<file path="config.mk">
export PLATFORM = asap7
export DESIGN_NAME = serial_frame_ctrl
export DESIGN_NICKNAME = d
export VERILOG_FILES = /design/src/rtl/serial_frame_ctrl.sv
export SDC_FILE = /design/constraint.sdc
export NUM_CORES = 1
export LEC_CHECK = 0
export BUFFER_PORTS_ARGS = -buffer_cell BUFx2_ASAP7_75t_R
export CORE_ASPECT_RATIO = 2
export CORE_UTILIZATION = 62
export CORNER = TC
export DETAILED_ROUTE_END_ITERATION = 16
export PLACE_DENSITY = 0.82
export SYNTH_ARGS = -nofsm -noshare
export SYNTH_HDL_FRONTEND = slang
export SYNTH_SLANG_ARGS = --single-unit
export TNS_END_PERCENT = 30
</file>
<file path="constraint.sdc">
# times in ps, capacitances in fF
create_clock -name clk -period 517 [get_ports clk]
set_clock_uncertainty 5 [all_clocks]
set_input_delay 25.85 -clock clk [delete_from_list [all_inputs] [get_ports clk]]
set_output_delay 25.85 -clock clk [all_outputs]
set_load 0.5 [all_outputs]
</file>
<file path="src/rtl/serial_frame_ctrl.sv">
// serial_frame_ctrl: frame assembler that sits behind the UART byte receiver.
// Hunts for a sync byte, then collects the length, payload and checksum bytes.
// Only a complete, checksum-correct frame is offered to the consumer. A
// malformed or stalled frame is dropped and reported through frame_err/err_code.
//
// Consumer handshake (frame_valid / frame_ack):
//   - frame_valid rises one cycle after the checksum byte arrives.
//   - While frame_valid is high, the buffer and frame_len are frozen.
//   - frame_valid stays high until frame_ack is seen high on a clock edge.
//     On that edge frame_valid falls and hunting for the next sync byte restarts.
//   - frame_ack has no effect while frame_valid is low.
//   - While a frame is held, every byte that arrives is dropped and pulses overrun.
module serial_frame_ctrl #(
    parameter int                Width        = 8,
    parameter int                MaxLen       = 16,
    parameter int                TimeoutWidth = 16,
    parameter logic [Width-1:0]  Sync         = Width'(8'hA5),
    localparam int               AddrW        = (MaxLen > 1) ? $clog2(MaxLen) : 1
) (
    input  logic              clk,
    input  logic              rst,
    input  logic [Width-1:0]  byte_in,
    input  logic              byte_done,
    output logic              frame_valid,
    output logic [Width-1:0]  frame_len,
    input  logic [AddrW-1:0]  rd_addr,
    output logic [Width-1:0]  rd_data,
    input  logic              frame_ack,
    output logic              frame_err,
    output logic [1:0]        err_code,
    output logic              overrun
);

    typedef enum logic [2:0] {
        HUNT    = 3'd0,
        LEN     = 3'd1,
        PAYLOAD = 3'd2,
        CSUM    = 3'd3,
        DONE    = 3'd4
    } state_t;

    localparam logic [Width-1:0]        MaxLenB   = Width'(MaxLen);
    localparam logic [TimeoutWidth-1:0] TimerMax  = '1;
    localparam logic [1:0]              ErrCsum   = 2'd1;
    localparam logic [1:0]              ErrLen    = 2'd2;
    localparam logic [1:0]              ErrTmo    = 2'd3;

    state_t                  state;
    logic                    byte_done_d;
    logic                    ev;
    logic [TimeoutWidth-1:0] timer;
    logic [TimeoutWidth-1:0] timer_next;
    logic [Width-1:0]        sum;
    logic [AddrW-1:0]        index;
    logic                    in_frame;
    logic                    last_payload;
    logic [Width-1:0]        mem [MaxLen];

    // Rising edge of byte_done marks exactly one new byte.
    assign ev         = byte_done & ~byte_done_d;
    assign timer_next = timer + TimeoutWidth'(1);
    assign in_frame   = (state == LEN) || (state == PAYLOAD) || (state == CSUM);
    // The current payload byte is the final one when index equals frame_len-1.
    assign last_payload = (Width'(index) == (frame_len - Width'(1)));
    assign rd_data    = mem[rd_addr];

    // Frame FSM: byte edge detection, inter-byte timeout, checksum and outputs.
    always_ff @(posedge clk or posedge rst) begin
        if (rst) begin
            state       <= HUNT;
            byte_done_d <= 1'b1;
            timer       <= '0;
            sum         <= '0;
            index       <= '0;
            frame_valid <= 1'b0;
            frame_len   <= '0;
            frame_err   <= 1'b0;
            err_code    <= 2'd0;
            overrun     <= 1'b0;
        end else begin
            byte_done_d <= byte_done;
            frame_err   <= 1'b0;
            overrun     <= 1'b0;

            // Idle cycles inside a frame advance the timer. Reaching all-ones
            // abandons the frame. A byte in the same cycle takes priority.
            if (in_frame && !ev) begin
                if (timer_next == TimerMax) begin
                    frame_err <= 1'b1;
                    err_code  <= ErrTmo;
                    timer     <= '0;
                    state     <= HUNT;
                end else begin
                    timer <= timer_next;
                end
            end

            case (state)
                HUNT: begin
                    timer <= '0;
                    if (ev && (byte_in == Sync)) begin
                        state <= LEN;
                    end
                end
                LEN: begin
                    if (ev) begin
                        timer <= '0;
                        if (byte_in > MaxLenB) begin
                            frame_err <= 1'b1;
                            err_code  <= ErrLen;
                            state     <= HUNT;
                        end else begin
                            frame_len <= byte_in;
                            sum       <= byte_in;
                            index     <= '0;
                            state     <= (byte_in == '0) ? CSUM : PAYLOAD;
                        end
                    end
                end
                PAYLOAD: begin
                    if (ev) begin
                        timer <= '0;
                        sum   <= sum + byte_in;
                        index <= index + AddrW'(1);
                        if (last_payload) begin
                            state <= CSUM;
                        end
                    end
                end
                CSUM: begin
                    if (ev) begin
                        timer <= '0;
                        if (byte_in == sum) begin
                            frame_valid <= 1'b1;
                            state       <= DONE;
                        end else begin
                            frame_err <= 1'b1;
                            err_code  <= ErrCsum;
                            state     <= HUNT;
                        end
                    end
                end
                DONE: begin
                    timer <= '0;
                    if (ev) begin
                        overrun <= 1'b1;
                    end
                    if (frame_ack) begin
                        frame_valid <= 1'b0;
                        state       <= HUNT;
                    end
                end
                default: begin
                    state <= HUNT;
                end
            endcase
        end
    end

    // Payload buffer: written only by payload bytes. It is frozen while a frame is held.
    always_ff @(posedge clk) begin
        if (ev && (state == PAYLOAD)) begin
            mem[index] <= byte_in;
        end
    end

endmodule

</file>
<file path="asap7_excerpts/config.mk">
# From asap7/config.mk (excerpt)
# The design's config.mk overrides what is set with ?=.
export DONT_USE_CELLS          = *x1p*_ASAP7* *xp*_ASAP7*
export DONT_USE_CELLS          += SDF* ICG*
export MIN_ROUTING_LAYER       ?= M2
export MIN_CLK_ROUTING_LAYER   ?= M4
export MAX_ROUTING_LAYER       ?= M7
</file>
<file path="asap7_excerpts/tech.lef">
# From asap7/lef/asap7_tech_1x_201209.lef (excerpt)
LAYER M1
  TYPE ROUTING ;
  DIRECTION VERTICAL ;
  PITCH 0.036 ;
  WIDTH 0.018 ;
END M1
LAYER M2
  TYPE ROUTING ;
  DIRECTION HORIZONTAL ;
  WIDTH 0.018 ;
  PITCH 0.045 0.036 ;
END M2
LAYER M3
  TYPE ROUTING ;
  DIRECTION VERTICAL ;
  PITCH 0.036 ;
  WIDTH 0.018 ;
END M3
LAYER M4
  TYPE ROUTING ;
  DIRECTION HORIZONTAL ;
  PITCH 0.048 ;
  WIDTH 0.024 ;
END M4
LAYER M5
  TYPE ROUTING ;
  DIRECTION VERTICAL ;
  PITCH 0.048 ;
  WIDTH 0.024 ;
END M5
LAYER M6
  TYPE ROUTING ;
  DIRECTION HORIZONTAL ;
  PITCH 0.064 ;
  WIDTH 0.032 ;
END M6
LAYER M7
  TYPE ROUTING ;
  DIRECTION VERTICAL ;
  PITCH 0.064 ;
  WIDTH 0.032 ;
  TYPE ROUTING ;
  DIRECTION VERTICAL ;
END M7
# From asap7/lef/asap7sc7p5t_28_R_1x_220121a.lef (excerpt)
SITE asap7sc7p5t
  CLASS CORE ;
  SIZE 0.054 BY 0.270 ;
END asap7sc7p5t
</file>
<file path="asap7_excerpts/setRC.tcl">
# From asap7/setRC.tcl (excerpt)
# Resistance in kohm and capacitance in fF, per um of wire. Final timing uses extracted values instead.
set_layer_rc -layer M2 -resistance 4.62311E-02 -capacitance 1.84542E-01
set_layer_rc -layer M3 -resistance 3.63251E-02 -capacitance 1.53955E-01
set_layer_rc -layer M4 -resistance 2.03083E-02 -capacitance 1.89434E-01
set_layer_rc -layer M5 -resistance 1.93005E-02 -capacitance 1.71593E-01
set_layer_rc -layer M6 -resistance 1.18619E-02 -capacitance 1.76146E-01
set_layer_rc -layer M7 -resistance 1.25311E-02 -capacitance 1.47030E-01
set_wire_rc -signal -resistance 3.23151E-02 -capacitance 1.73323E-01
set_wire_rc -clock -resistance 5.13971E-02 -capacitance 1.44549E-01
</file>
<file path="asap7_excerpts/cells.lib">
/* Parts of the Liberty data used for synthesis and timing (excerpt, values as in the source).
   Cells: for some kinds of gate, the type with the most total area after synthesis of the first
   run. It also covers part of the worst setup path after synthesis of the first run. Delay tables
   are given for some arcs of that path, cut to the rows and columns near its slews and loads. Of an
   arc's conditions, only those that set its delay on the path are kept. Units and nominal
   conditions, the same in each file, are given once. Other cells, attributes and tables are
   omitted. */
/* asap7/lib/NLDM/asap7sc7p5t_AO_RVT_TT_nldm_211120.lib.gz */
library (asap7sc7p5t_AO_RVT_TT_nldm_211120) {
  delay_model : table_lookup;
  capacitive_load_unit (1,ff);
  leakage_power_unit : "1pW";
  time_unit : "1ps";
  voltage_unit : "1V";
  nom_temperature : 25;
  nom_voltage : 0.7;
  operating_conditions (PVT_0P7V_25C) {
    process : 1;
    temperature : 25;
    voltage : 0.7;
  }
  lu_table_template (delay_template_7x7_x1) {
    variable_1 : input_net_transition;
    variable_2 : total_output_net_capacitance;
  }
  cell (AO21x1_ASAP7_75t_R) {
    area : 0.08748;
    leakage_power () {
      value : 121.333;
    }
    pin (Y) {
      direction : output;
      function : "(A1 * A2) + (B)";
      max_capacitance : 46.08;
    }
    pin (A1) {
      direction : input;
      capacitance : 0.556025;
    }
    pin (A2) {
      direction : input;
      capacitance : 0.57002;
    }
    pin (B) {
      direction : input;
      capacitance : 0.570737;
    }
  }
  cell (AOI21x1_ASAP7_75t_R) {
    area : 0.11664;
    pin (Y) {
      direction : output;
      function : "(!A1 * !B) + (!A2 * !B)";
      max_capacitance : 23.04;
      timing () {
        related_pin : "B";
        timing_sense : negative_unate;
        timing_type : combinational;
        when : "(A1 * !A2)";
        cell_rise (delay_template_7x7_x1) {
          index_1 ("5, 10, 20");
          index_2 ("0.36, 0.72, 1.44");
          values ( \
            "8.80199, 10.2761, 13.1697", \
            "10.3047, 11.7541, 14.7002", \
            "13.0771, 14.8806, 17.9231" \
          );
        }
      }
    }
    pin (A1) {
      direction : input;
      capacitance : 1.11252;
    }
    pin (A2) {
      direction : input;
      capacitance : 0.963289;
    }
    pin (B) {
      direction : input;
      capacitance : 1.13437;
    }
  }
}
/* asap7/lib/NLDM/asap7sc7p5t_OA_RVT_TT_nldm_211120.lib.gz */
library (asap7sc7p5t_OA_RVT_TT_nldm_211120) {
  lu_table_template (delay_template_7x7_x1) {
    variable_1 : input_net_transition;
    variable_2 : total_output_net_capacitance;
  }
  cell (OA211x2_ASAP7_75t_R) {
    area : 0.11664;
    pin (Y) {
      direction : output;
      function : "(A1 * B * C) + (A2 * B * C)";
      max_capacitance : 92.16;
      timing () {
        related_pin : "C";
        timing_sense : positive_unate;
        timing_type : combinational;
        when : "(A1 * A2 * B)";
        cell_fall (delay_template_7x7_x1) {
          index_1 ("10, 20");
          index_2 ("1.44, 2.88");
          values ( \
            "38.6479, 42.7264", \
            "42.104, 46.1781" \
          );
        }
      }
    }
    pin (A1) {
      direction : input;
      capacitance : 0.488092;
    }
    pin (A2) {
      direction : input;
      capacitance : 0.516908;
    }
    pin (B) {
      direction : input;
      capacitance : 0.393812;
    }
    pin (C) {
      direction : input;
      capacitance : 0.404454;
    }
  }
}
/* asap7/lib/NLDM/asap7sc7p5t_SEQ_RVT_TT_nldm_220123.lib */
library (asap7sc7p5t_SEQ_RVT_TT_nldm_220123) {
  cell (DFFHQNx1_ASAP7_75t_R) {
    area : 0.2916;
    leakage_power () {
      value : 229.737;
    }
    pin (QN) {
      direction : output;
      function : "IQN";
      max_capacitance : 46.08;
    }
    pin (CLK) {
      direction : input;
      capacitance : 0.474736;
    }
    pin (D) {
      direction : input;
      capacitance : 0.558822;
    }
    ff (IQN,IQNN) {
      clocked_on : "CLK";
      next_state : "!D";
    }
  }
}
/* asap7/lib/NLDM/asap7sc7p5t_SIMPLE_RVT_TT_nldm_211120.lib.gz */
library (asap7sc7p5t_SIMPLE_RVT_TT_nldm_211120) {
  lu_table_template (delay_template_7x7_x1) {
    variable_1 : input_net_transition;
    variable_2 : total_output_net_capacitance;
  }
  cell (AND2x2_ASAP7_75t_R) {
    area : 0.08748;
    pin (Y) {
      direction : output;
      function : "(A * B)";
      max_capacitance : 92.16;
      timing () {
        related_pin : "B";
        timing_sense : positive_unate;
        timing_type : combinational;
        cell_fall (delay_template_7x7_x1) {
          index_1 ("10, 20, 40");
          index_2 ("1.44, 2.88");
          values ( \
            "20.6979, 23.8095", \
            "24.3725, 27.4639", \
            "30.8326, 34.0313" \
          );
        }
      }
    }
    pin (A) {
      direction : input;
      capacitance : 0.483326;
    }
    pin (B) {
      direction : input;
      capacitance : 0.526322;
    }
  }
  cell (MAJx2_ASAP7_75t_R) {
    area : 0.13122;
    pin (Y) {
      direction : output;
      function : "(A * B) + (A * C) + (B * C)";
      max_capacitance : 92.16;
      timing () {
        related_pin : "C";
        timing_sense : positive_unate;
        timing_type : combinational;
        when : "(!A * B)";
        cell_fall (delay_template_7x7_x1) {
          index_1 ("10, 20, 40");
          index_2 ("1.44, 2.88, 5.76");
          values ( \
            "28.7274, 32.2831, 38.1369", \
            "31.6061, 35.1627, 41.0159", \
            "36.8218, 40.3671, 46.2383" \
          );
        }
      }
    }
    pin (A) {
      direction : input;
      capacitance : 0.597618;
    }
    pin (B) {
      direction : input;
      capacitance : 1.12771;
    }
    pin (C) {
      direction : input;
      capacitance : 0.95901;
    }
  }
  cell (NOR2x1_ASAP7_75t_R) {
    area : 0.08748;
    leakage_power () {
      value : 82.0628;
    }
    pin (Y) {
      direction : output;
      function : "(!A * !B)";
      max_capacitance : 46.08;
    }
    pin (A) {
      direction : input;
      capacitance : 1.00136;
    }
    pin (B) {
      direction : input;
      capacitance : 1.01718;
    }
  }
}
</file>
Use of the excerpt's cells after synthesis of the first run --
Cells by type:
- DFFHQNx1 | number 128, total area 37.325 um2
- AO21x1 | number 167, total area 14.609 um2
- NOR2x1 | number 118, total area 10.323 um2
- OA211x2 | number 64, total area 7.465 um2
- AND2x2 | number 23, total area 2.012 um2
- AOI21x1 | number 9, total area 1.050 um2
- MAJx2 | number 2, total area 0.262 um2
- other types (27) | number 514, total area 55.958 um2
- all cells | number 1025, total area 129.004 um2

Worst setup path after synthesis of the first run, arc by arc --
Ideal clock, no wire load.
Start of the path: path kind input -> register, arrival at the input port 25.8 ps
Arcs:
- BUFx2 | pins A to Y, transitions fall to fall, slew at the input 0.0 ps, fanout 10, output load 6.11 fF, cell delay 25.7 ps, output arrival 51.5 ps
- BUFx2 | pins A to Y, transitions fall to fall, slew at the input 24.8 ps, fanout 10, output load 5.47 fF, cell delay 33.1 ps, output arrival 84.6 ps
- AND2x2 | pins B to Y, transitions fall to fall, slew at the input 22.9 ps, fanout 1, output load 1.49 fF, cell delay 25.4 ps, output arrival 110.0 ps
- FAx1 | pins CI to CON, transitions fall to rise, slew at the input 10.2 ps, fanout 1, output load 0.62 fF, cell delay 19.3 ps, output arrival 129.4 ps
- INVx1 | pins A to Y, transitions rise to fall, slew at the input 33.7 ps, fanout 1, output load 1.49 fF, cell delay 16.7 ps, output arrival 146.0 ps
- FAx1 | pins CI to CON, transitions fall to rise, slew at the input 18.2 ps, fanout 3, output load 2.14 fF, cell delay 33.9 ps, output arrival 180.0 ps
- INVx1 | pins A to Y, transitions rise to fall, slew at the input 57.0 ps, fanout 3, output load 2.46 fF, cell delay 25.9 ps, output arrival 205.9 ps
- MAJx2 | pins C to Y, transitions fall to fall, slew at the input 29.2 ps, fanout 5, output load 4.06 fF, cell delay 40.0 ps, output arrival 245.9 ps
- MAJx2 | pins C to Y, transitions fall to fall, slew at the input 21.0 ps, fanout 1, output load 1.49 fF, cell delay 32.0 ps, output arrival 277.8 ps
- FAx1 | pins CI to CON, transitions fall to rise, slew at the input 12.5 ps, fanout 1, output load 1.49 fF, cell delay 27.1 ps, output arrival 304.9 ps
- FAx1 | pins CI to CON, transitions rise to fall, slew at the input 46.6 ps, fanout 3, output load 2.12 fF, cell delay 35.4 ps, output arrival 340.3 ps
- FAx1 | pins CON to SN, transitions fall to rise, slew at the input 45.0 ps, fanout 1, output load 0.99 fF, cell delay 24.8 ps, output arrival 365.1 ps
- NAND2x1 | pins A to Y, transitions rise to fall, slew at the input 44.9 ps, fanout 1, output load 0.40 fF, cell delay 12.1 ps, output arrival 377.3 ps
- OA211x2 | pins C to Y, transitions fall to fall, slew at the input 12.0 ps, fanout 1, output load 1.13 fF, cell delay 38.5 ps, output arrival 415.8 ps
- AOI21x1 | pins B to Y, transitions fall to rise, slew at the input 14.5 ps, fanout 1, output load 0.56 fF, cell delay 12.5 ps, output arrival 428.2 ps
End of the path: data arrival time 428.2 ps, required time 486.0 ps, setup slack 57.7 ps

==> impl_table.tex, run 1 <==
\begin{tabular}{lr}
\hline
Metric & Value \\
\hline
\multicolumn{2}{l}{\textbf{Logic synthesis}} \\
Synthesized area & $\sim$130 um\^{}2 \\
Main combinational cell family by area after synthesis & compound AO/OA/AOI/OAI gates \\
Post-synthesis share of cell area spent on and, or, nand and nor gates & 21.5\% \\
Adder and majority cell fraction of the synthesized area & less than 1\% \\
Unique masters post-synth & 34 \\
Synthesis-stage register bit count & 173 \\
Cell count after synthesis & roughly 1k \\
Avg Inst Size Synth & $\sim$0.13 um\^{}2 \\
Sequential-to-total area share from yosys stat & about 42\% \\
Compound-cell area share of the yosys netlist & around a quarter \\
Number of warnings printed during yosys synthesis & 1 \\
Fraction of synthesized cell area in xor and xnor cells & approximately 1.8\% \\
\multicolumn{2}{l}{\textbf{Die}} \\
Starting Density & 62.8\% \\
Die extent in x & around 12 um \\
Die Outline Area & 273 um\^{}2 \\
Vertical die dimension & roughly 22 um \\
Core area & around 210 um\^{}2 \\
Cell row count & between 70 and 80 \\
Number of top-level design ports & 37 \\
\multicolumn{2}{l}{\textbf{Routing}} \\
DRC violation total after the first TritonRoute iteration & about 180 \\
First drt pass iteration count & 4 \\
Vias per Instance & roughly 7.0 \\
M3 wire length & $\sim$1.4 mm \\
WL M4 & 187 um \\
Remaining design rule violation count & 0 \\
Wire length per cell & 1.99 um \\
DRT Wirelength & $\sim$2.5 mm \\
Via count & 8,660 \\
Wire length on M2 & a little under 800 um \\
Antenna viol nets, final & 0 \\
\multicolumn{2}{l}{\textbf{Timing}} \\
Upper clock frequency limit & 2080 MHz \\
Tmin final & just under 500 ps \\
Max-slew headroom & between 30\% and 40\% \\
Setup TNS & 0 ps \\
Slew Limit Fails & 0 \\
Post-route setup slack & 35.2 ps \\
Unrepaired setup endpoints after global routing & no \\
Count of final hold-check violations & 0 \\
Final setup violating endpoints & 0 \\
Post-route fraction of the period consumed by the critical path & roughly 93\% \\
Pin slew with the least headroom to its limit & approximately 220 ps \\
\multicolumn{2}{l}{\textbf{Critical path}} \\
Setup slack, reg-to-reg & 35 ps \\
Crit Path Category & flip-flop to flip-flop \\
Worst Setup End Kind & flip-flop \\
Launching element type of the critical path & flip-flop \\
Worst-case reg-to-reg path depth & 13 \\
Crit Path Max Fanout & 5 \\
Launch point of the worst reg-to-reg path & sum[0] \\
Endpoint arrival time on the critical path & 541 ps \\
Worst R2R End & sum[6] \\
Data required, critical path & $\sim$580 ps \\
\multicolumn{2}{l}{\textbf{Placement}} \\
Area post-placement & about 130 um\^{}2 \\
Buffers added on ports & 36 \\
Final HPWL from detailed placement & 1.70 mm \\
Final RePlAce weighted congestion & between 0.5 and 0.6 \\
Pre-CTS setup slack & roughly 37 ps \\
\multicolumn{2}{l}{\textbf{Clock tree}} \\
Clock input transition at the sequential cells of the worst setup and hold paths & $\sim$17 ps \\
Maximum clock insertion buffer count & 2 \\
Resized cells post-CTS & 0 \\
Clock root buffer master & BUFx4\_ASAP7\_75t\_R \\
Clock tree from TritonCTS & built \\
Clock insertion delay at the later pin of the skew report & $\sim$87 ps \\
Hold bufs inserted after CTS & 16 \\
Number of buffers added by the clock tree synthesis step & 17 \\
Clock sink count & $\sim$170 \\
Number of post-CTS setup repair buffers & 0 \\
Max H-tree Level & 4 \\
\multicolumn{2}{l}{\textbf{Finish}} \\
Layout filler cell count & between 1k and 1.5k \\
Fin nets & roughly 1.1k \\
Footprint of the flip-flops and latches & about 54 um\^{}2 \\
Antenna cells & 0 \\
Summed area of non-filler cells in the final layout & roughly 140 um\^{}2 \\
Area of combinational cells with multiple inputs & around 64 um\^{}2 \\
Area Overhead vs Synth & 8.24\% \\
Fraction of layout instances using a drive strength above 1 & 24.0\% \\
\multicolumn{2}{l}{\textbf{Global route}} \\
Global-route wire length before repair & 3.91 mm \\
Overall routing resource usage & $\sim$11\% \\
Sum of overflow across all layers after global routing & 0 \\
Maximum number of pins on one net before global-route repair & 57 \\
Number of global-route vias before repair & about 8k \\
\multicolumn{2}{l}{\textbf{Power and ir drop}} \\
Pwr dens & 5670 nW/um\^{}2 \\
Static power due to leakage & 0.121 uW \\
Overall power of the completed layout & 791 uW \\
Worst-case vdd ir drop & 2.99 mV \\
\multicolumn{2}{l}{\textbf{Worst hold path}} \\
End point of the most critical hold path & mem[6][4] \\
Type of the tightest min-delay check & primary input to flip-flop \\
Min-Delay Startpoint & byte\_in[4] \\
Cell count of the worst hold path & 2 \\
\multicolumn{2}{l}{\textbf{Run status}} \\
Result of the run & complete, no violations \\
\multicolumn{2}{l}{\textbf{Flow run}} \\
Maximum Capacitance Violations & 0 \\
\hline
\end{tabular}
through the flow:
stage          utilization, %  instances  hold slack [ps]
2_1_floorplan               -       1069             10.5
3_3_place_gp             64.8       1189             29.5
3_5_place_dp             64.8       1189             29.7
4_1_cts                  67.9       1237           0.0269
5_1_grt                  67.9       1238             2.38
6_report                 67.9       1238             5.45
where the power goes:
group / total [uW] / switching, uW / internal, uW / leakage [uW]
Combinational: 83.9 / 46.2 / 37.6 / 0.0793
Clock: 334 / 148 / 186 / 0.00739
Sequential: 373 / 6.53 / 367 / 0.0342
cell usage after synthesis (all sizes together):
cell       instances  area, um^2
NAND2             90        7.87
TIEHI              1      0.0437
AO21             167        14.6
AOI211             1       0.175
MAJ                2       0.262
AND5               4       0.467
DFFASRHQN         45        17.1
AOI22              3       0.437
AND2              23        2.01
AND3              27        2.36
OA21              57        5.82
OAI22              7        1.02
AO221              3       0.437
OR4                9       0.919
NOR2             118        10.3
INV              119        5.22
OA22               1       0.146
OR2                5       0.437
FA                 4       0.816
AO32               6       0.700
OA211             64        7.46
AND4               2       0.204
OAI21              6       0.700
XNOR2              4       0.656
XOR2              10        1.60
OR5                3       0.350
BUF               74        5.50
OA31               1       0.219
OR3               32        2.80
AOI21              9        1.05
DFFHQN           128        37.3
critical path, cell delays in order, from the launching register on:
cell and delay [ps]:
DFFASRHQNx1_ASAP7_75t_R 72, INVx1_ASAP7_75t_R 13, AND2x2_ASAP7_75t_R 24, FAx1_ASAP7_75t_R 20, INVx1_ASAP7_75t_R 17, FAx1_ASAP7_75t_R 37
INVx1_ASAP7_75t_R 28, MAJx2_ASAP7_75t_R 41, MAJx2_ASAP7_75t_R 33, FAx1_ASAP7_75t_R 30, FAx1_ASAP7_75t_R 68, NAND2x1_ASAP7_75t_R 13
OA211x2_ASAP7_75t_R 44, AOI21x1_ASAP7_75t_R 14
worst max-delay path by stage:
| stage | from | end | depth (start not counted) |
|---|---|---|---|
| 6_report | sum[0] | sum[6] | 13 |
| 2_1_floorplan | byte_in[0] | sum[6] | 14 |
| 3_3_place_gp | sum[0] | sum[6] | 13 |
| 3_5_place_dp | sum[0] | sum[6] | 13 |
| 5_1_grt | sum[0] | sum[6] | 13 |
| 4_1_cts | sum[0] | sum[6] | 13 |
cell families after synthesis:
logic type / count (synthesis)
AOI/OAI and AO/OA: 325
and+or+nand+nor: 313
DFF: 173
xor gates and xnor gates: 14
buffers and inverters: 193
adders and majority gates: 6
other: 1
cells in the final DEF, fill, tap and decap left out, drive strengths merged:
| cell type | count |
|---|---|
| AO21 | 167 |
| DFFHQN | 128 |
| INV | 126 |
| NOR2 | 118 |
| NAND2 | 90 |
| BUF | 86 |
| OA211 | 64 |
| OA21 | 57 |
| DFFASRHQN | 45 |
| TIEHI | 45 |
| OR3 | 32 |
| AND3 | 27 |
| AND2 | 23 |
| XOR2 | 10 |
| OR4 | 9 |
| AOI21 | 9 |
| OAI22 | 7 |
| OAI21 | 6 |
| AO32 | 6 |
| OR2 | 5 |
| AND5 | 4 |
| FA | 4 |
| XNOR2 | 4 |
| AO221 | 3 |
| AOI22 | 3 |
| OR5 | 3 |
| AND4 | 2 |
| MAJ | 2 |
| OA22 | 1 |
| AOI211 | 1 |
| OA31 | 1 |
metal layers:
layer | GRT usage [%] | share of wire (%) | vias to the layer above
M7 | 0 | 0 | -
M4 | 2.68 | 7.6 | 41
M3 | 26.6 | 58 | 403
M6 | 0 | 0 | 0
M1 | - | - | 3461
M5 | 2.64 | 1.9 | 0
M2 | 21.1 | 32 | 4755
sequential cells by signal (all words and copies together), names as in the netlist:
register / flops
mem: 128
err_code: 2
state: 3
frame_err: 1
frame_len: 8
overrun: 1
sum: 8
index: 4
byte_done_d: 1
timer: 16
frame_valid: 1
cell type report:
cell class	count	share of cell area, %
Sequential cell	173	38.9
Multi-Input combinational cell	658	45.7
Clock inverter	7	0.428
Clock buffer	25	3.28
Timing Repair Buffer	61	3.32
Tap cell	150	3.13
Tie cell	45	1.41
Inverter	119	3.75
(Power assumes the default switching activity.)
==> run 2: changes to the inputs <==
==> constraint.sdc (replaced) <==
# times in ps, capacitances in fF
create_clock -name clk -period 517 [get_ports clk]
set_clock_uncertainty 5 [all_clocks]
set_input_delay 0 -clock clk [delete_from_list [all_inputs] [get_ports clk]]
set_output_delay 0 -clock clk [all_outputs]
set_load 0.5 [all_outputs]
==> run 2 against run 1 <==
Sequential share of layout area down 0.58 points. Highest routed layer unchanged. Power down 0.67%. Largest power group unchanged. Core utilization up 1.0 points. Sequential cell count unchanged. Sequential power about the same. Setup slack worse by 14 ps. Critical path depth up 3. Combinational power up 5.7%. Maximum frequency down 2.8%.
==> impl_table.tex, run 2 (same netlist as run 1, synthesis figures left out) <==
\begin{tabular}{lr}
\hline
Metric & Value \\
\hline
\multicolumn{2}{l}{\textbf{Run status}} \\
Result of the run & complete, no violations \\
\multicolumn{2}{l}{\textbf{Finish}} \\
Area Overhead vs Synth & 9.88\% \\
Most frequent cells in the layout & AO21x1\_ASAP7\_75t\_R (167), DFFHQNx1\_ASAP7\_75t\_R (128), NOR2x1\_ASAP7\_75t\_R (118) \\
Layout filler cell count & approximately 1.1k \\
Biggest register & mem \\
Largest register FFs & 128 \\
Antenna cells & 0 \\
Footprint of the flip-flops and latches & 54.4 um\^{}2 \\
Area of combinational cells with multiple inputs & roughly 64 um\^{}2 \\
Share of the core filled with cells in the final layout & about 69\% \\
Registers with the most flip-flops & mem: 128 flops, timer: 16 flops \\
Most frequent standard cell in the layout excluding fill and tap cells & AO21x1\_ASAP7\_75t\_R \\
Fraction of layout instances using a drive strength above 1 & between 20\% and 30\% \\
Fin nets & about 1.1k \\
\multicolumn{2}{l}{\textbf{Critical path}} \\
Endpoint arrival time on the critical path & 567 ps \\
Launching element type of the critical path & flip-flop \\
Crit path largest cell delay & roughly 70 ps \\
Crit Path Max Fanout & 5 \\
Critical-path cell with the highest stage delay & DFFASRHQNx1\_ASAP7\_75t\_R \\
Crit Path Category & flip-flop to flip-flop \\
Cell family with most CP delay & adder cells \\
Cells along the critical path & INVx1 -> AND2x2 -> FAx1 -> INVx1 -> FAx1 -> INVx1 -> MAJx2 -> MAJx2 -> FAx1 -> FAx1 -> INVx1 -> AND3x1 -> AOI21x1 -> OAI22x1 -> BUFx2 -> AOI22x1 \\
Worst path buffer plus inverter count & 5 \\
Data required, critical path & roughly 600 ps \\
Worst Setup End Kind & flip-flop \\
\multicolumn{2}{l}{\textbf{Routing}} \\
DRC violation total after the first TritonRoute iteration & approximately 160 \\
Remaining design rule violation count & 0 \\
Via count & roughly 9k \\
Wire length per cell & between 1.5 and 2 um \\
Wire length on M2 & 796 um \\
DRT Wirelength & roughly 2.5 mm \\
First drt pass iteration count & 4 \\
Antenna viol nets, final & 0 \\
WL M4 & 176 um \\
Vias per Instance & approximately 7 \\
M3 wire length & about 1.5 mm \\
\multicolumn{2}{l}{\textbf{Power and ir drop}} \\
Static power due to leakage & around 0.12 uW \\
Worst-case vdd ir drop & 2.57 mV \\
Switch Pwr & roughly 200 uW \\
Pwr dens & around 5500 nW/um\^{}2 \\
Sequential share of power & 47.5\% \\
Combinational group share of total power & 11.3\% \\
Clock Power Share & between 40\% and 50\% \\
Sw frac & approximately a quarter \\
Internal power summed over all cells & between 500 and 600 uW \\
\multicolumn{2}{l}{\textbf{Clock tree}} \\
Clock tree from TritonCTS & built \\
Resized cells post-CTS & 0 \\
Maximum clock insertion buffer count & 2 \\
Max H-tree Level & 4 \\
Clock root buffer master & BUFx4\_ASAP7\_75t\_R \\
Clock insertion delay at the later pin of the skew report & 87 ps \\
Clock sink count & approximately 170 \\
Number of buffers added by the clock tree synthesis step & 17 \\
Clock input transition at the sequential cells of the worst setup and hold paths & approximately 16 ps \\
\multicolumn{2}{l}{\textbf{Flow run}} \\
Maximum Capacitance Violations & 0 \\
\multicolumn{2}{l}{\textbf{Placement}} \\
Buffers added on ports & 36 \\
Final RePlAce weighted congestion & 0.555 \\
Final HPWL from detailed placement & roughly 1.7 mm \\
\multicolumn{2}{l}{\textbf{Die}} \\
Die extent in x & between 10 and 15 um \\
Core area & $\sim$210 um\^{}2 \\
Vertical die dimension & between 20 and 25 um \\
Die Outline Area & $\sim$270 um\^{}2 \\
Starting Density & 62.8\% \\
Cell row count & 75 \\
Number of top-level design ports & 37 \\
\multicolumn{2}{l}{\textbf{Global route}} \\
Maximum number of pins on one net before global-route repair & between 40 and 50 \\
Global-route wire length before repair & 3.99 mm \\
Sum of overflow across all layers after global routing & 0 \\
Number of global-route vias before repair & $\sim$8.2k \\
Overall routing resource usage & 11.4\% \\
\multicolumn{2}{l}{\textbf{Worst hold path}} \\
Type of the tightest min-delay check & primary input to flip-flop \\
\multicolumn{2}{l}{\textbf{Timing}} \\
Pin slew with the least headroom to its limit & 206 ps \\
Post-route fraction of the period consumed by the critical path & 95.9\% \\
Slew Limit Fails & 0 \\
Upper clock frequency limit & roughly 2000 MHz \\
Tmin final & a little under 500 ps \\
Max-slew headroom & 35.5\% \\
Final setup violating endpoints & 0 \\
Count of final hold-check violations & 0 \\
Setup TNS & 0 ps \\
Unrepaired setup endpoints after global routing & no \\
\hline
\end{tabular}
[run 2: cell types whose count changed in the layout (fill, tap and decap cells not counted), sizes merged]
cell | previous run | this run
BUF | 86 | 119
INV | 126 | 124
[run 2: final timing paths]
path                             from           to  slack, ps  cells after the start
hold reg to reg             timer[10]    timer[10]         61                      1
max in group asynchronous         rst     index[2]        371                      9
hold / removal             byte_in[7]   mem[14][7]          8                      5
setup / recovery               sum[0]       sum[7]         21                     16
min in group asynchronous         rst  byte_done_d         13                      8
setup reg to reg               sum[0]       sum[7]         21                     16
[run 2: per-layer routing]
metal / track usage (%) / share of wire (%)
M3: 27.6 / 59
M2: 21.2 / 32
M7: 0 / 0
M6: 0 / 0
M4: 2.23 / 7.0
M5: 3.32 / 2.3
[run 2: cell type report]
cell class | instances | area share (%)
clock buffers | 26 | 3.24
clock inverters | 5 | 0.257
flip-flops and latches | 173 | 38.4
repair buffers | 93 | 4.92
well taps | 150 | 3.09
inverters | 119 | 3.69
multi-input cells | 658 | 45.1
tie cells | 45 | 1.39
[run 2: metrics by stage]
stage | hold slack, ps | instances | instance area (um^2) | total power, uW | setup slack (ps)
finish | 8.07 | 1269 | 142 | 786 | 21.3
global placement | 3.83 | 1189 | 133 | 465 | 43.4
floorplan | -15.4 | 1069 | 131 | 453 | 68.9
global route | 2.44 | 1269 | 142 | 804 | 2.85
detailed placement | 4.53 | 1189 | 133 | 466 | 30.2
CTS | 4.42 | 1269 | 142 | 787 | 27.2
[run 2: worst register-to-register path, stage by stage, from the launching register on]
cell and delay, ps:
DFFASRHQNx1_ASAP7_75t_R 71, INVx1_ASAP7_75t_R 14, AND2x2_ASAP7_75t_R 24, FAx1_ASAP7_75t_R 21
INVx1_ASAP7_75t_R 18, FAx1_ASAP7_75t_R 38, INVx1_ASAP7_75t_R 29, MAJx2_ASAP7_75t_R 42
MAJx2_ASAP7_75t_R 34, FAx1_ASAP7_75t_R 30, FAx1_ASAP7_75t_R 39, INVx1_ASAP7_75t_R 21
AND3x1_ASAP7_75t_R 30, AOI21x1_ASAP7_75t_R 13, OAI22x1_ASAP7_75t_R 20, BUFx2_ASAP7_75t_R 26
AOI22x1_ASAP7_75t_R 10
[run 2: repair_timing]
item / 4_1_cts / 5_1_grt
hold endpoints to repair: 182 / 0
hold buffers: 49 / 0
setup buffers: 0 / 0
[run 2: power by group through the flow]
stage          combinational, uW  sequential [uW]  clock [uW]
3_5_place_dp                81.2              384           0
2_1_floorplan               70.4              383           0
3_3_place_gp                80.4              384           0
6_report                    88.7              373         324
4_1_cts                     88.2              374         325
5_1_grt                     92.7              373         338
==> run 3: changes to the inputs <==
--- a/config.mk
+++ b/config.mk
@@ -11,6 +11,7 @@
 export CORNER = TC
 export DETAILED_ROUTE_END_ITERATION = 16
 export PLACE_DENSITY = 0.82
+export SETUP_SLACK_MARGIN = 30.0
 export SYNTH_ARGS = -nofsm -noshare
 export SYNTH_HDL_FRONTEND = slang
 export SYNTH_SLANG_ARGS = --single-unit
==> run 3 against run 2 <==
Power is 0.16% higher. Die area stayed put. Setup slack better by 24 ps. Largest power group unchanged. Clock-buffer cell count stayed put.
==> impl_table.tex, run 3 (same netlist as run 1, synthesis figures left out) <==
\begin{tabular}{lr}
\hline
Metric & Value \\
\hline
\multicolumn{2}{l}{\textbf{Clock tree}} \\
Clock tree from TritonCTS & built \\
Clock input transition at the sequential cells of the worst setup and hold paths & 16 ps \\
Maximum clock insertion buffer count & 2 \\
Clock root buffer master & BUFx4\_ASAP7\_75t\_R \\
Clock insertion delay at the later pin of the skew report & slightly below 90 ps \\
Resized cells post-CTS & 0 \\
Number of buffers added by the clock tree synthesis step & 17 \\
Clock sink count & approximately 170 \\
Max H-tree Level & 4 \\
\multicolumn{2}{l}{\textbf{Power and ir drop}} \\
Static power due to leakage & around 0.12 uW \\
Worst-case vdd ir drop & around 2.6 mV \\
Pwr dens & about 5500 nW/um\^{}2 \\
\multicolumn{2}{l}{\textbf{Timing}} \\
Slew Limit Fails & 0 \\
Pin slew with the least headroom to its limit & 208 ps \\
Post-route fraction of the period consumed by the critical path & between 90\% and 100\% \\
Setup TNS & 0 ps \\
Unrepaired setup endpoints after global routing & no \\
Tmin final & about 470 ps \\
Count of final hold-check violations & 0 \\
Upper clock frequency limit & between 2000 and 2500 MHz \\
Max-slew headroom & 35.0\% \\
Final setup violating endpoints & 0 \\
\multicolumn{2}{l}{\textbf{Placement}} \\
Area post-placement & between 100 and 150 um\^{}2 \\
Buffers added on ports & 36 \\
Final RePlAce weighted congestion & approximately 0.56 \\
Final HPWL from detailed placement & 1.72 mm \\
\multicolumn{2}{l}{\textbf{Global route}} \\
Sum of overflow across all layers after global routing & 0 \\
Global-route wire length before repair & roughly 4 mm \\
Number of global-route vias before repair & roughly 8.2k \\
Overall routing resource usage & a little under an eighth \\
Maximum number of pins on one net before global-route repair & 48 \\
\multicolumn{2}{l}{\textbf{Critical path}} \\
Setup slack, reg-to-reg & about 46 ps \\
Endpoint arrival time on the critical path & roughly 530 ps \\
Worst-case reg-to-reg path depth & 13 \\
Crit Path Max Fanout & 5 \\
Data required, critical path & between 500 and 600 ps \\
Worst Setup End Kind & flip-flop \\
Crit Path Category & flip-flop to flip-flop \\
Launching element type of the critical path & flip-flop \\
\multicolumn{2}{l}{\textbf{Finish}} \\
Largest register FFs & $\sim$130 \\
Registers with the most flip-flops & mem: 128 flops, timer: 16 flops \\
Antenna cells & 0 \\
Fin nets & 1,129 \\
Most frequent cells in the layout & AO21x1\_ASAP7\_75t\_R (167), DFFHQNx1\_ASAP7\_75t\_R (128), NOR2x1\_ASAP7\_75t\_R (118) \\
Layout filler cell count & 1,088 \\
Summed area of non-filler cells in the final layout & about 140 um\^{}2 \\
Fraction of layout instances using a drive strength above 1 & 26.2\% \\
Area Overhead vs Synth & 10.0\% \\
Most frequent standard cell in the layout excluding fill and tap cells & AO21x1\_ASAP7\_75t\_R \\
Biggest register & mem \\
\multicolumn{2}{l}{\textbf{Die}} \\
Vertical die dimension & 22.4 um \\
Die extent in x & between 10 and 15 um \\
Cell row count & 75 \\
Core area & a little over 200 um\^{}2 \\
Die Outline Area & between 200 and 300 um\^{}2 \\
Starting Density & between 60\% and 70\% \\
Number of top-level design ports & 37 \\
\multicolumn{2}{l}{\textbf{Routing}} \\
Vias per Instance & approximately 7 \\
DRT Wirelength & between 2 and 3 mm \\
Wire length on M2 & 809 um \\
Via count & about 9k \\
Antenna viol nets, final & 0 \\
M3 wire length & between 1 and 1.5 mm \\
DRC violation total after the first TritonRoute iteration & between 150 and 200 \\
Remaining design rule violation count & 0 \\
First drt pass iteration count & 4 \\
WL M4 & 170 um \\
Wire length per cell & roughly 2.0 um \\
\multicolumn{2}{l}{\textbf{Run status}} \\
Result of the run & complete, no violations \\
\multicolumn{2}{l}{\textbf{Worst hold path}} \\
Type of the tightest min-delay check & primary input to flip-flop \\
Cell count of the worst hold path & 5 \\
\multicolumn{2}{l}{\textbf{Flow run}} \\
Maximum Capacitance Violations & 0 \\
\hline
\end{tabular}
-- run 3: changes by cell type in the layout (fill, tap and decap cells not counted) --
| cell | previous run | this run |
|---|---|---|
| BUFx2_ASAP7_75t_R | 88 | 87 |
| BUFx3_ASAP7_75t_R | 8 | 11 |
-- run 3: final timing paths --
path,start,end
max in group asynchronous,rst,index[2]
hold reg to reg,mem[7][4],mem[7][4]
min in group asynchronous,rst,byte_done_d
hold / removal,byte_in[7],mem[14][7]
setup / recovery,sum[0],sum[6]
setup reg to reg,sum[0],sum[6]
-- run 3: cell type report --
type,count,area (um^2),area share [%]
Clock buffer,26,4.59,3.24
Clock inverter,5,0.365,0.257
Inverter,119,5.23,3.69
Multi-Input combinational cell,658,63.9,45.0
Sequential cell,173,54.4,38.3
Tap cell,150,4.37,3.08
Tie cell,45,1.97,1.39
Timing Repair Buffer,95,7.16,5.04
-- run 3: stage by stage --
| stage | setup WS (ps) | hold WS [ps] | util [%] | instances | power [uW] |
|---|---|---|---|---|---|
| floorplan | 68.9 | -15.4 | - | 1069 | 453 |
| global placement | 43.4 | 3.83 | 64.8 | 1189 | 465 |
| detailed placement | 30.2 | 4.53 | 64.8 | 1189 | 466 |
| CTS | 37.8 | 4.29 | 68.9 | 1268 | 787 |
| global route | 29.8 | 2.44 | 69.0 | 1271 | 804 |
| finish | 45.7 | 5.84 | 69.0 | 1271 | 787 |
-- run 3: where the power goes --
part | total [uW] | switching (uW) | internal, uW | leakage (uW)
Combinational | 89.6 | 48.0 | 41.5 | 0.0820
Sequential | 373 | 6.40 | 367 | 0.0342
Clock | 324 | 142 | 182 | 0.00705
Total | 787 | 197 | 590 | 0.123
-- run 3: routing by layer --
metal  track usage (%)  vias up  share of wire [%]
M1                   -     3529                  -
M2                21.2     4885                 32
M3                27.6      434                 59
M4                2.23       55                6.7
M5                3.32        0                2.3
M6                   0        0                  0
M7                   0        -                  0
-- run 3: critical path, cell delays in order, from the launching register on --
cell                     delay, ps
DFFASRHQNx1_ASAP7_75t_R         65
INVx1_ASAP7_75t_R               13
AND2x2_ASAP7_75t_R              24
FAx1_ASAP7_75t_R                21
INVx1_ASAP7_75t_R               18
FAx1_ASAP7_75t_R                38
INVx1_ASAP7_75t_R               28
MAJx2_ASAP7_75t_R               42
MAJx2_ASAP7_75t_R               33
FAx1_ASAP7_75t_R                33
FAx1_ASAP7_75t_R                60
NAND2x1_ASAP7_75t_R             13
OA211x2_ASAP7_75t_R             44
AOI21x1_ASAP7_75t_R             13
-- run 3: repair_timing --
action                     CTS  global route
setup buffers                0             3
hold endpoints to repair   182             0
setup endpoints to repair    0             2
hold buffers                48             0
